## src/rtl/kan_pkg.sv

```systemverilog
// Shared types for the KAN inter-layer stream blocks:
// reader state encoding and the queue entry layout {last, data}.
package kan_pkg;

    localparam int DWIDTH_DEF = 16;

    typedef enum logic [2:0] {
        ST_IDLE,
        ST_REWIND,
        ST_STREAM,
        ST_DRAIN,
        ST_DONE
    } rd_state_e;

    typedef struct packed {
        logic                  last;
        logic [DWIDTH_DEF-1:0] data;
    } q_entry_t;

endpackage

```

## src/rtl/fifo_replay_reader_if.sv

```systemverilog
// Valid/ready word stream carrying a last-of-pass tag.
interface fifo_replay_reader_if
    import kan_pkg::*;
#(
    parameter int DW = DWIDTH_DEF
);

    logic [DW-1:0] data;
    logic          last;
    logic          valid;
    logic          ready;

    modport master (output data, last, valid, input ready);
    modport slave  (input data, last, valid, output ready);

endinterface

```

## src/rtl/fifo_replay_reader_queue.sv

```systemverilog
// First-word-fall-through synchronous queue of {last, data} entries
// with an occupancy count; shared by the stream blocks.
module stream_queue
    import kan_pkg::*;
#(
    parameter int DW     = DWIDTH_DEF,
    parameter int QDEPTH = 4
) (
    input  logic                       clk_i,
    input  logic                       rst_ni,
    input  logic                       push_i,
    input  logic [DW:0]                entry_i,
    output logic [$clog2(QDEPTH):0]    count_o,
    fifo_replay_reader_if.master       deq
);

    localparam int AW = $clog2(QDEPTH);
    localparam int CW = AW + 1;

    logic [DW:0]   mem_q [QDEPTH];
    logic [AW-1:0] wr_q, wr_d, rd_q, rd_d;
    logic [CW-1:0] cnt_q, cnt_d;
    logic          pop;

    assign deq.valid = (cnt_q != '0);
    assign deq.data  = mem_q[rd_q][DW-1:0];
    assign deq.last  = mem_q[rd_q][DW];
    assign pop       = deq.valid & deq.ready;
    assign count_o   = cnt_q;

    always_comb begin
        wr_d  = push_i ? wr_q + AW'(1) : wr_q;
        rd_d  = pop ? rd_q + AW'(1) : rd_q;
        cnt_d = cnt_q + CW'(push_i) - CW'(pop);
    end

    always_ff @(posedge clk_i) begin
        if (!rst_ni) begin
            wr_q  <= '0;
            rd_q  <= '0;
            cnt_q <= '0;
        end else begin
            wr_q  <= wr_d;
            rd_q  <= rd_d;
            cnt_q <= cnt_d;
        end
    end

    always_ff @(posedge clk_i) begin
        if (push_i) mem_q[wr_q] <= entry_i;
    end

    // Read credit upstream must make a push into a full queue impossible.
    a_no_overflow: assert property (
        @(posedge clk_i) disable iff (!rst_ni)
        !(push_i && cnt_q == CW'(QDEPTH))
    );

endmodule

```

## src/rtl/fifo_replay_reader.sv

```systemverilog
// Read-side controller for the rewindable stream FIFO: replays its
// contents a run-time number of passes onto a valid/ready stream.
module fifo_replay_reader
    import kan_pkg::*;
#(
    parameter int DWIDTH = DWIDTH_DEF,
    parameter int PWIDTH = 8,
    parameter int QDEPTH = 4
) (
    input  logic              iclk,
    input  logic              iresetn,
    input  logic              istart,
    input  logic [PWIDTH-1:0] ipasses,
    output logic              ofifo_read,
    output logic              ofifo_rrst,
    input  logic [DWIDTH-1:0] ififo_data,
    input  logic              ififo_end,
    output logic [DWIDTH-1:0] odata,
    output logic              ovalid,
    input  logic              iready,
    output logic              olast,
    output logic              olast_pass,
    output logic              obusy,
    output logic              odone
);

    localparam int CW = $clog2(QDEPTH) + 1;

    rd_state_e         state_q, state_d;
    logic [PWIDTH-1:0] pass_q, pass_d;
    logic [PWIDTH-1:0] cnt_q, cnt_d;
    logic [1:0]        infl_q, infl_d;
    logic [CW-1:0]     occ;
    logic              capture;
    logic              credit;
    logic              more;
    logic              drained;

    fifo_replay_reader_if #(.DW(DWIDTH)) sq ();

    assign sq.ready = iready;

    stream_queue #(
        .DW     (DWIDTH),
        .QDEPTH (QDEPTH)
    ) u_queue (
        .clk_i   (iclk),
        .rst_ni  (iresetn),
        .push_i  (capture),
        .entry_i ({ififo_end, ififo_data}),
        .count_o (occ),
        .deq     (sq)
    );

    // FIFO data lands one cycle after its read strobe.
    assign capture = (state_q == ST_STREAM) && (infl_q != '0);
    assign credit  = ({1'b0, occ} + (CW+1)'(infl_q)) < (CW+1)'(QDEPTH);
    assign more    = ((PWIDTH+1)'(pass_q) + (PWIDTH+1)'(1))
                     < (PWIDTH+1)'(cnt_q);
    assign drained = (occ == '0);

    always_ff @(posedge iclk) begin
        if (!iresetn) state_q <= ST_IDLE;
        else          state_q <= state_d;
    end

    always_comb begin
        state_d = state_q;
        unique case (state_q)
            ST_IDLE: begin
                if (istart)
                    state_d = (ipasses != '0) ? ST_REWIND : ST_DONE;
            end
            ST_REWIND: state_d = ST_STREAM;
            ST_STREAM: begin
                if (ififo_end && infl_q == '0) state_d = ST_DRAIN;
            end
            ST_DRAIN: begin
                if (drained) state_d = more ? ST_REWIND : ST_DONE;
            end
            ST_DONE: state_d = ST_IDLE;
            default: state_d = ST_IDLE;
        endcase
    end

    always_comb begin
        ofifo_rrst = 1'b0;
        ofifo_read = 1'b0;
        odone      = 1'b0;
        obusy      = 1'b1;
        unique case (state_q)
            ST_IDLE:   obusy      = 1'b0;
            ST_REWIND: ofifo_rrst = 1'b1;
            ST_STREAM: ofifo_read = ~ififo_end & credit;
            ST_DONE:   odone      = 1'b1;
            default:   ;
        endcase
    end

    always_comb begin
        pass_d = pass_q;
        cnt_d  = cnt_q;
        infl_d = infl_q + 2'(ofifo_read) - 2'(capture);
        if (state_q == ST_IDLE && istart) begin
            cnt_d  = ipasses;
            pass_d = '0;
        end
        if (state_q == ST_DRAIN && drained && more)
            pass_d = pass_q + PWIDTH'(1);
    end

    always_ff @(posedge iclk) begin
        if (!iresetn) begin
            pass_q <= '0;
            cnt_q  <= '0;
            infl_q <= '0;
        end else begin
            pass_q <= pass_d;
            cnt_q  <= cnt_d;
            infl_q <= infl_d;
        end
    end

    assign ovalid     = sq.valid;
    assign odata      = ovalid ? sq.data : '0;
    assign olast      = ovalid & sq.last;
    // The pass index only moves once the queue is empty, so this is stable.
    assign olast_pass = ovalid & (pass_q == cnt_q - PWIDTH'(1));

endmodule

```

## config.mk

```make
export PLATFORM = asap7
export DESIGN_NAME = fifo_replay_reader
export DESIGN_NICKNAME = d
export VERILOG_FILES = /design/src/rtl/kan_pkg.sv /design/src/rtl/fifo_replay_reader_if.sv /design/src/rtl/fifo_replay_reader_queue.sv /design/src/rtl/fifo_replay_reader.sv
export SDC_FILE = /design/constraint.sdc
export NUM_CORES = 1
export LEC_CHECK = 0
export ABC_AREA = 1
export BUFFER_PORTS_ARGS = -buffer_cell BUFx2_ASAP7_75t_R
export CORE_MARGIN = 3
export CORE_UTILIZATION = 45
export CORNER = BC
export CTS_BUF_LIST = BUFx8_ASAP7_75t_R BUFx16f_ASAP7_75t_R
export CTS_CLUSTER_SIZE = 10
export DETAILED_ROUTE_END_ITERATION = 16
export GPL_ROUTABILITY_DRIVEN = 0
export GPL_TIMING_DRIVEN = 1
export PLACE_DENSITY = 0.7
export SLEW_MARGIN = 10
export SYNTH_ARGS = -nofsm -noshare
export SYNTH_HDL_FRONTEND = slang
export SYNTH_SLANG_ARGS = --single-unit
```

## constraint.sdc

```tcl
# times in ps, capacitances in fF
create_clock -name iclk -period 300 [get_ports iclk]
set_input_delay 60 -clock iclk [delete_from_list [all_inputs] [get_ports iclk]]
set_output_delay 60 -clock iclk [all_outputs]
set_load 0.5 [all_outputs]
```

# Word-level counts from Yosys, hierarchy flattened
# Memories as Yosys holds them, arrays and structs flattened. A register that Yosys moved wholly into a read port is not among the register bits.
# Index checks and enable logic that the tools add are counted.
# W data, S select, Z words.
op_classes:
  n_reduce_logical: 13
  bitwise: 5
  n_addsub: 10
  order_cmp: 2
  n_mux: 17
  eq_ne: 8
ops:
  columns: ["cell", "count"]
  rows:
  - ["$mux W16", 1]
  - ["$mux W8", 2]
  - ["$mux W3", 5]
  - ["$pmux W3 S4", 1]
  - ["$add A8 B1 Y9 const B", 1]
  - ["$lt A9 B8 Y1", 1]
  - ["$add A8 B1 Y8 const B", 1]
  - ["$eq A8 B8 Y1", 1]
  - ["$reduce_bool A8 Y1", 1]
  - ["$sub A8 B1 Y8 const B", 1]
  - ["$eq A3 B2 Y1 const B", 2]
  - ["$logic_not A3 Y1", 2]
  - ["$mux W1", 6]
  - ["$logic_and A1 B1 Y1", 5]
  - ["$add A2 B1 Y2 const B", 2]
  - ["$add A3 B2 Y4", 1]
  - ["$and A1 B1 Y1", 4]
  - ["$lt A4 B3 Y1 const B", 1]
  - ["$mux W2", 2]
  - ["$ne A2 B2 Y1 const B", 2]
  - ["$reduce_bool A2 Y1", 2]
  - ["$add A3 B1 Y3", 1]
  - ["$eq A3 B1 Y1 const B", 1]
  - ["$eq A3 B3 Y1 const B", 1]
  - ["other kinds (8)", 8]
totals:
  register_bits: 28
  elab_cells: 63
  input_bits: 29
  out_inout_bits: 23
  ram_bits: 68
  mem_count: 1
memory_table:
  columns: ["name", "depth", "word_bits", "read_ports", "rd_ports_with_merged_regs", "wr", "line_no", "source"]
  rows:
  - ["u_queue.mem_q", 4, 17, 1, 1, 1, "fifo_replay_reader_queue.sv:20", "logic [DW:0] mem_q [QDEPTH];"]

# Longest topological paths before layout
# Gate-level depths: netlist of run 1.
depth:
  ltp_word: 6
  mapped_depth: 14
  mapped_depth_nobuf: 13

# Hierarchy
# From an unflattened synthesis of run 1, not the netlist that was laid out.
hier_totals:
  hier_cells: 599
  hier_area_um2: 76.618
modules_own_cells:
  columns: ["module", "n_inst", "seq_area_each_um2", "cells_each", "area_per_inst_um2"]
  rows:
  - ["stream_queue", 1, 22.453, 366, 49.864]
  - ["fifo_replay_reader", 1, 6.124, 233, 26.754]

# Worst setup path before layout of run 1
# No wires, ideal clock.
synth_path:
  path_type: "reg2out"
  startpoint: "reg cnt_q[2]"
  endpoint: "out olast_pass"
  required_ps: 240.0
  n_path_buf: 1
  slack_ps: 60.2
  arrival_time_ps: 179.8
  stages_incl_launch_ff: 8
  cell_sequence: "DFFHQNx1 > BUFx2 > AND3x1 > NAND2x1 > XOR2x2 > XOR2x2 > AND4x1 > AND4x1"
synth_between:
  elab_chain_cells: 3
synth_lines:
  columns: ["item", "line_no", "source"]
  rows:
  - ["start, declared", "fifo_replay_reader.sv:31", "logic [PWIDTH-1:0] cnt_q, cnt_d;"]
  - ["start signal, assigned", "fifo_replay_reader.sv:119", "cnt_q <= cnt_d;"]
  - ["$sub A8 B1 Y8", "fifo_replay_reader.sv:128", "assign olast_pass = ovalid & (pass_q == cnt_q - PWIDTH'(1));"]
  - ["$eq A8 B8 Y1", "fifo_replay_reader.sv:128", null]
  - ["$and A1 B1 Y1", "fifo_replay_reader.sv:128", null]
  - ["end, declared", "fifo_replay_reader.sv:22", "output logic olast_pass,"]
# Every way passes these cells.

# Final worst setup path of run 1
layout_path:
  startpoint: "reg cnt_q[1]"
  endpoint: "out olast_pass"
# The elaborated chain is that of the path after synthesis.

==> impl_metrics.yaml, run 1 <==
pwr:
  power_leakage_nw: 51.1
  power.total_mw: 1.95
  pwr_per_cell_area_nw_per_um2: 23900
  worst_ir_drop_vdd_uv: 6130
global_route:
  largest_net_degree_at_the_start_of_global_routing: 35
  grt_pass1_wl_um: 2220
  number_of_global_route_vias_before_repair: 4579
  grt.overflow.total: 0
  groute.usage.overall_pct: 4.88
drt:
  drt-vias-per-instance: 6.75
  finalWirelength_um: 1400
  drcViolationCount: 0
  avgRoutedWirePerCell_um: 1.96
  antenna_left: 0
  first_iter_violations: 61
  number_of_optimization_iterations_in_the_first_detailed_route_pass: 4
  route.vias.total: 4812
logic_synthesis:
  netlist.top_cell.by_area: "DFFHQNx1_ASAP7_75t_R"
  postSynthAreaPerCell_um2: 0.128
  ys.warnings.count: 1
  synth-seq-area-share_pct: 38.9
  yosysUniqueCellTypes: 31
  synth.ff_latch_count: 98
  syn_inst: 575
  netlist.area_leader.share_pct: 38.9
  postSynthNetCount: 605
  netlist_area_um2: 73.4
  synthTopCellsByArea: "DFFHQNx1_ASAP7_75t_R 39%, OA21x2_ASAP7_75t_R 13%, NAND2x1_ASAP7_75t_R 11%"
final_layout:
  multi_input_area_um2: 40.1
  antennaDiodeCount: 0
  share_of_final_layout_standard_cells_stronger_than_drive_strength_1_pct: 34.0
  commonest_non_fill_non_tap_cell_in_the_layout: "DFFHQNx1_ASAP7_75t_R"
  fillerInstances: 785
  finalNonFillerCells: 713
  final_cell_mix: "97 x DFFHQNx1_ASAP7_75t_R, 92 x NAND2x1_ASAP7_75t_R, 91 x OA21x2_ASAP7_75t_R"
  ff_latch_area_um2: 28.6
  area_delta_synth_final_pct: 11.1
  nets: 646
critical_path:
  worstSetupPathType: "flip-flop to primary output"
  worst_setup_path_end_kind: "primary output"
  crit_arrival_ps: 230
  max_stage_delay_ps: 43
  worst_path_max_delay_cell: "DFFHQNx2_ASAP7_75t_R"
  critical_path.startpoint_type: "flip-flop"
  worst_ep_required_time_ps: 240
  worstPathMaxFanout: 3
  crit_chain: "AND3x2 > NAND2x1 > XOR2x2 > XOR2x2 > AND4x1 > AND4x1 > BUFx2"
sta:
  max-slew-margin-rel_pct: 68.3
  final_slew_viol_count: 0
  worstMarginPinSlew_ps: 101
  fin_setup_tns_ps: 0
  finalHoldViolCount: 0
  post-route-period-util_pct: 96.7
  worst_clock_skew_ps: 3.18
  max_freq_mhz: 3450
  rsz0062_at_grt: "no"
  finalWorstPathRequiredPeriod_ps: 290
  setup_viol_count_final: 0
floorplan:
  core.rowCount: 46
  die_x_um: 18.8
  die-area_um2: 352
  die_height_um: 18.8
  initial_utilization_pct: 46.4
  ioPinCount: 52
  core_area_um2: 158
cts:
  cts.path.max_buffers: 2
  cts-hold-fix-buffers: 0
  cts_buffers: 9
  tritoncts: "done"
  clock_tree.htree_level_count: 3
  clk_root_buffer_cell: "BUFx8_ASAP7_75t_R"
  clkTransAtPathRegs_ps: 16
  numClockSinks: 98
  clk-insertion-delay-late_ps: 43
min_path:
  class_of_the_most_critical_hold_timing_path: "input pin to flip-flop"
place:
  place.detailed.instances: 695
  dpl.hpwl_um: 1000
  place.port_buffers: 51
job:
  maxCapViolations: 0
run_status:
  outcome: "finished clean"
## flip-flops by register name (all words and copies together) (netlist names), named ones only
| name | flops |
|---|---|
| infl_q | 2 |
| u_queue.wr_q | 2 |
| u_queue.rd_q | 2 |
| pass_q | 8 |
| u_queue.mem_q | 68 |
| state_q | 3 |
| u_queue.count_o | 3 |
| cnt_q | 8 |
## synthesized netlist by cell type
cell and count:
NAND3x1_ASAP7_75t_R 10, NOR2x1_ASAP7_75t_R 18, AND3x1_ASAP7_75t_R 16, AND2x2_ASAP7_75t_R 8, OAI21x1_ASAP7_75t_R 11, INVx2_ASAP7_75t_R 4, OA21x2_ASAP7_75t_R 91, NOR3x1_ASAP7_75t_R 1
OA22x2_ASAP7_75t_R 1, FAx1_ASAP7_75t_R 1, NAND2x1_ASAP7_75t_R 92, BUFx2_ASAP7_75t_R 31, INVx1_ASAP7_75t_R 42, DFFHQNx1_ASAP7_75t_R 98, OAI22x1_ASAP7_75t_R 1, OR3x1_ASAP7_75t_R 4
OR5x1_ASAP7_75t_R 2, OA211x2_ASAP7_75t_R 3, XOR2x2_ASAP7_75t_R 13, BUFx8_ASAP7_75t_R 1, BUFx6f_ASAP7_75t_R 1, NOR2x2_ASAP7_75t_R 3, AOI21x1_ASAP7_75t_R 32, AND2x4_ASAP7_75t_R 2
AND4x1_ASAP7_75t_R 2, AOI22x1_ASAP7_75t_R 3, AO21x1_ASAP7_75t_R 77, OR2x2_ASAP7_75t_R 2, BUFx5_ASAP7_75t_R 1, NAND2x2_ASAP7_75t_R 2, OR4x1_ASAP7_75t_R 2
## routing by layer
metal | vias up | track usage, % | routed length [µm]
M7 | - | 0 | 0
M4 | 34 | 2.28 | 128
M1 | 2000 | - | -
M6 | 0 | 0 | 0
M5 | 0 | 1.85 | 60
M3 | 164 | 9.03 | 633
M2 | 2614 | 10.7 | 575
## what timing repair did
action / 4_1_cts / 5_1_grt
endpoints found under the setup margin: 1 / 1
resized for setup: 1 / 1
gates cloned: 0 / 0
setup buffers: 2 / 0
pin swaps: 0 / 0
## worst paths after layout
check	endpoint	startpoint	slack (ps)	cells past startpoint
hold / removal	cnt_q[3]	ipasses[3]	32	2
setup reg to reg	pass_q[0]	pass_q[1]	43	14
hold reg to reg	u_queue.mem_q[3][13]	u_queue.mem_q[3][13]	45	2
setup / recovery	olast_pass	cnt_q[1]	10	7
## cell type report
type                    count  area share, %
clock buffers              10           2.15
clock inverters             6           1.86
inverters                  46           2.54
multi-input cells         397           49.2
flip-flops and latches     98           35.1
well taps                  92           3.29
repair buffers             64           5.95
## where the power goes
part / internal (mW) / switching, mW
logic: 0.441 / 0.429
clock network: 0.170 / 0.196
registers: 0.642 / 0.0675
## metrics by stage
step / hold slack (ps) / utilization, % / instance area (µm²) / setup slack [ps]
3_3_place_gp: 44.1 / 49.3 / 78.1 / 42.4
3_5_place_dp: 44.2 / 49.3 / 78.1 / 40.4
5_1_grt: 30.7 / 51.5 / 81.6 / 2.60
6_report: 31.6 / 51.5 / 81.6 / 9.87
4_1_cts: 31.2 / 51.5 / 81.5 / 7.64
2_1_floorplan: 43.3 / - / 73.4 / 60.2
## logic make-up after synthesis
| family | Yosys count | share of synthesized area [%] |
|---|---|---|
| buffers and inverters | 80 | 6.49 |
| XOR/XNOR | 13 | 2.84 |
| AND/OR/NAND/NOR | 164 | 21.3 |
| adder cells (fa/ha/maj) | 1 | 0.278 |
| flip-flops | 98 | 38.9 |
| AO/OA/AOI/OAI | 219 | 30.1 |
## critical path, delay by kind of cell (launching register included)
kind,cells,cell delay (ps)
and+or+nand+nor,4,81
xor gates and xnor gates,2,49
buffers and inverters,1,13
DFF,1,43
(Power assumes the default switching activity.)
==> inputs of run 2 (changes only) <==
--- a/config.mk
+++ b/config.mk
@@ -7,6 +7,9 @@
 export LEC_CHECK = 0
 export ABC_AREA = 1
 export BUFFER_PORTS_ARGS = -buffer_cell BUFx2_ASAP7_75t_R
+export CELL_PAD_IN_SITES_DETAIL_PLACEMENT = 0
+export CELL_PAD_IN_SITES_GLOBAL_PLACEMENT = 1
+export CORE_ASPECT_RATIO = 1.2
 export CORE_MARGIN = 3
 export CORE_UTILIZATION = 45
 export CORNER = BC
@@ -15,7 +18,8 @@
 export DETAILED_ROUTE_END_ITERATION = 16
 export GPL_ROUTABILITY_DRIVEN = 0
 export GPL_TIMING_DRIVEN = 1
-export PLACE_DENSITY = 0.7
+export MAX_ROUTING_LAYER = M5
+export PLACE_DENSITY = 0.83
 export SLEW_MARGIN = 10
 export SYNTH_ARGS = -nofsm -noshare
 export SYNTH_HDL_FRONTEND = slang
==> impl_metrics.yaml, run 2 (synthesis gave the netlist of run 1 again) <==
run_status:
  outcome: "finished clean"
critical_path:
  worstPathMaxFanout: 3
  worst_ep_required_time_ps: 240
  crit_arrival_ps: 230
  worstSetupPathType: "flip-flop to primary output"
  crit_chain: "AND3x1 > NAND2x1 > XOR2x2 > XOR2x2 > AND4x1 > AND4x1 > BUFx2"
  worst_path_max_delay_cell: "DFFHQNx1_ASAP7_75t_R"
  max_stage_delay_ps: 41
  worst_setup_path_end_kind: "primary output"
  reg2regPathDepth: 12
  critical_path.startpoint_type: "flip-flop"
drt:
  drt-vias-per-instance: 6.68
  first_iter_violations: 76
  number_of_optimization_iterations_in_the_first_detailed_route_pass: 4
  route.vias.total: 4820
  antenna_left: 0
  avgRoutedWirePerCell_um: 1.92
  drcViolationCount: 0
  finalWirelength_um: 1390
cts:
  clk_root_buffer_cell: "BUFx8_ASAP7_75t_R"
  cts.path.max_buffers: 2
  tritoncts: "done"
  numClockSinks: 98
  cts_buffers: 9
  clock_tree.htree_level_count: 3
  clkTransAtPathRegs_ps: 14
  clk-insertion-delay-late_ps: 42
min_path:
  class_of_the_most_critical_hold_timing_path: "input pin to flip-flop"
  whs_path_depth: 2
final_layout:
  finish.utilization_pct: 51.9
  largest_register_ffs: 68
  share_of_final_layout_standard_cells_stronger_than_drive_strength_1_pct: 33.9
  commonest_non_fill_non_tap_cell_in_the_layout: "DFFHQNx1_ASAP7_75t_R"
  nets: 647
  antennaDiodeCount: 0
  largest_registers: "u_queue.mem_q (68), cnt_q (8), pass_q (8)"
  design_area_um2: 81.4
  largest_register: "u_queue.mem_q"
  finalNonFillerCells: 722
  area_delta_synth_final_pct: 10.9
  final_cell_mix: "97 x DFFHQNx1_ASAP7_75t_R, 92 x NAND2x1_ASAP7_75t_R, 91 x OA21x2_ASAP7_75t_R"
place:
  place.detailed.instances: 704
  place.port_buffers: 51
  placed_cell_area_um2: 78.4
  dpl.hpwl_um: 995
  pre_cts_slack_ps: 41.6
global_route:
  largest_net_degree_at_the_start_of_global_routing: 35
  grt.overflow.total: 0
  groute.usage.overall_pct: 6.22
  number_of_global_route_vias_before_repair: 4728
  grt_pass1_wl_um: 2230
sta:
  finalWorstPathRequiredPeriod_ps: 290
  worst_clock_skew_ps: 3.21
  finalHoldViolCount: 0
  least_setup_slack_across_all_paths_after_layout_ps: 10.4
  post-route-period-util_pct: 96.5
  finalHoldWorstSlack_ps: 33.0
  final_slew_viol_count: 0
  max_freq_mhz: 3450
  max-slew-margin-rel_pct: 66.6
  rsz0062_at_grt: "no"
  setup_viol_count_final: 0
  worstMarginPinSlew_ps: 107
  fin_setup_tns_ps: 0
floorplan:
  die_x_um: 17.7
  die_height_um: 20.0
  ioPinCount: 52
  initial_utilization_pct: 46.8
  die-area_um2: 353
  core_area_um2: 157
  core.rowCount: 50
pwr:
  pwr_per_cell_area_nw_per_um2: 24100
  power.total_mw: 1.96
  power_leakage_nw: 51.3
  worst_ir_drop_vdd_uv: 5800
job:
  maxCapViolations: 0
==> run 2: per-layer routing <==
metal	track usage, %	wire (µm)	share of wire, %	vias to the layer above
M7	-	0	0	-
M6	-	0	0	0
M5	1.72	43	3.1	0
M4	1.89	109	7.9	33
M3	9.39	676	49	142
M2	10.2	559	40	2643
M1	-	-	-	2002
==> run 2: final timing paths <==
check	slack, ps	startpoint	to
setup / recovery	10	cnt_q[0]	olast_pass
setup reg to reg	45	pass_q[1]	pass_q[0]
hold reg to reg	45	u_queue.mem_q[3][12]	u_queue.mem_q[3][12]
hold / removal	33	ipasses[0]	cnt_q[0]
==> run 2: critical path: cells and delay by family (launching register included) <==
| family | cells | cell delay, ps |
|---|---|---|
| XOR/XNOR | 2 | 49 |
| AND/OR/NAND/NOR | 4 | 83 |
| buffers and inverters | 1 | 13 |
| flip-flops | 1 | 41 |
==> run 2: power by group <==
| group | internal, mW | switching (mW) |
|---|---|---|
| clock network | 0.204 | 0.183 |
| logic | 0.442 | 0.426 |
| registers | 0.642 | 0.0669 |
| total | 1.29 | 0.676 |
==> run 2: repair_timing <==
item | in CTS | in global routing
setup endpoints to repair | 1 | 0
hold buffers | 0 | 0
setup buffers | 2 | 0
gates resized for setup | 1 | 0
==> run 2: cell type report <==
cell class	count	area [µm²]
multi-input cells	397	40.1
clock buffers	12	2.25
well taps	100	2.92
fillers	832	75.3
clock inverters	4	0.554
inverters	46	2.07
repair buffers	65	4.94
flip-flops and latches	98	28.6
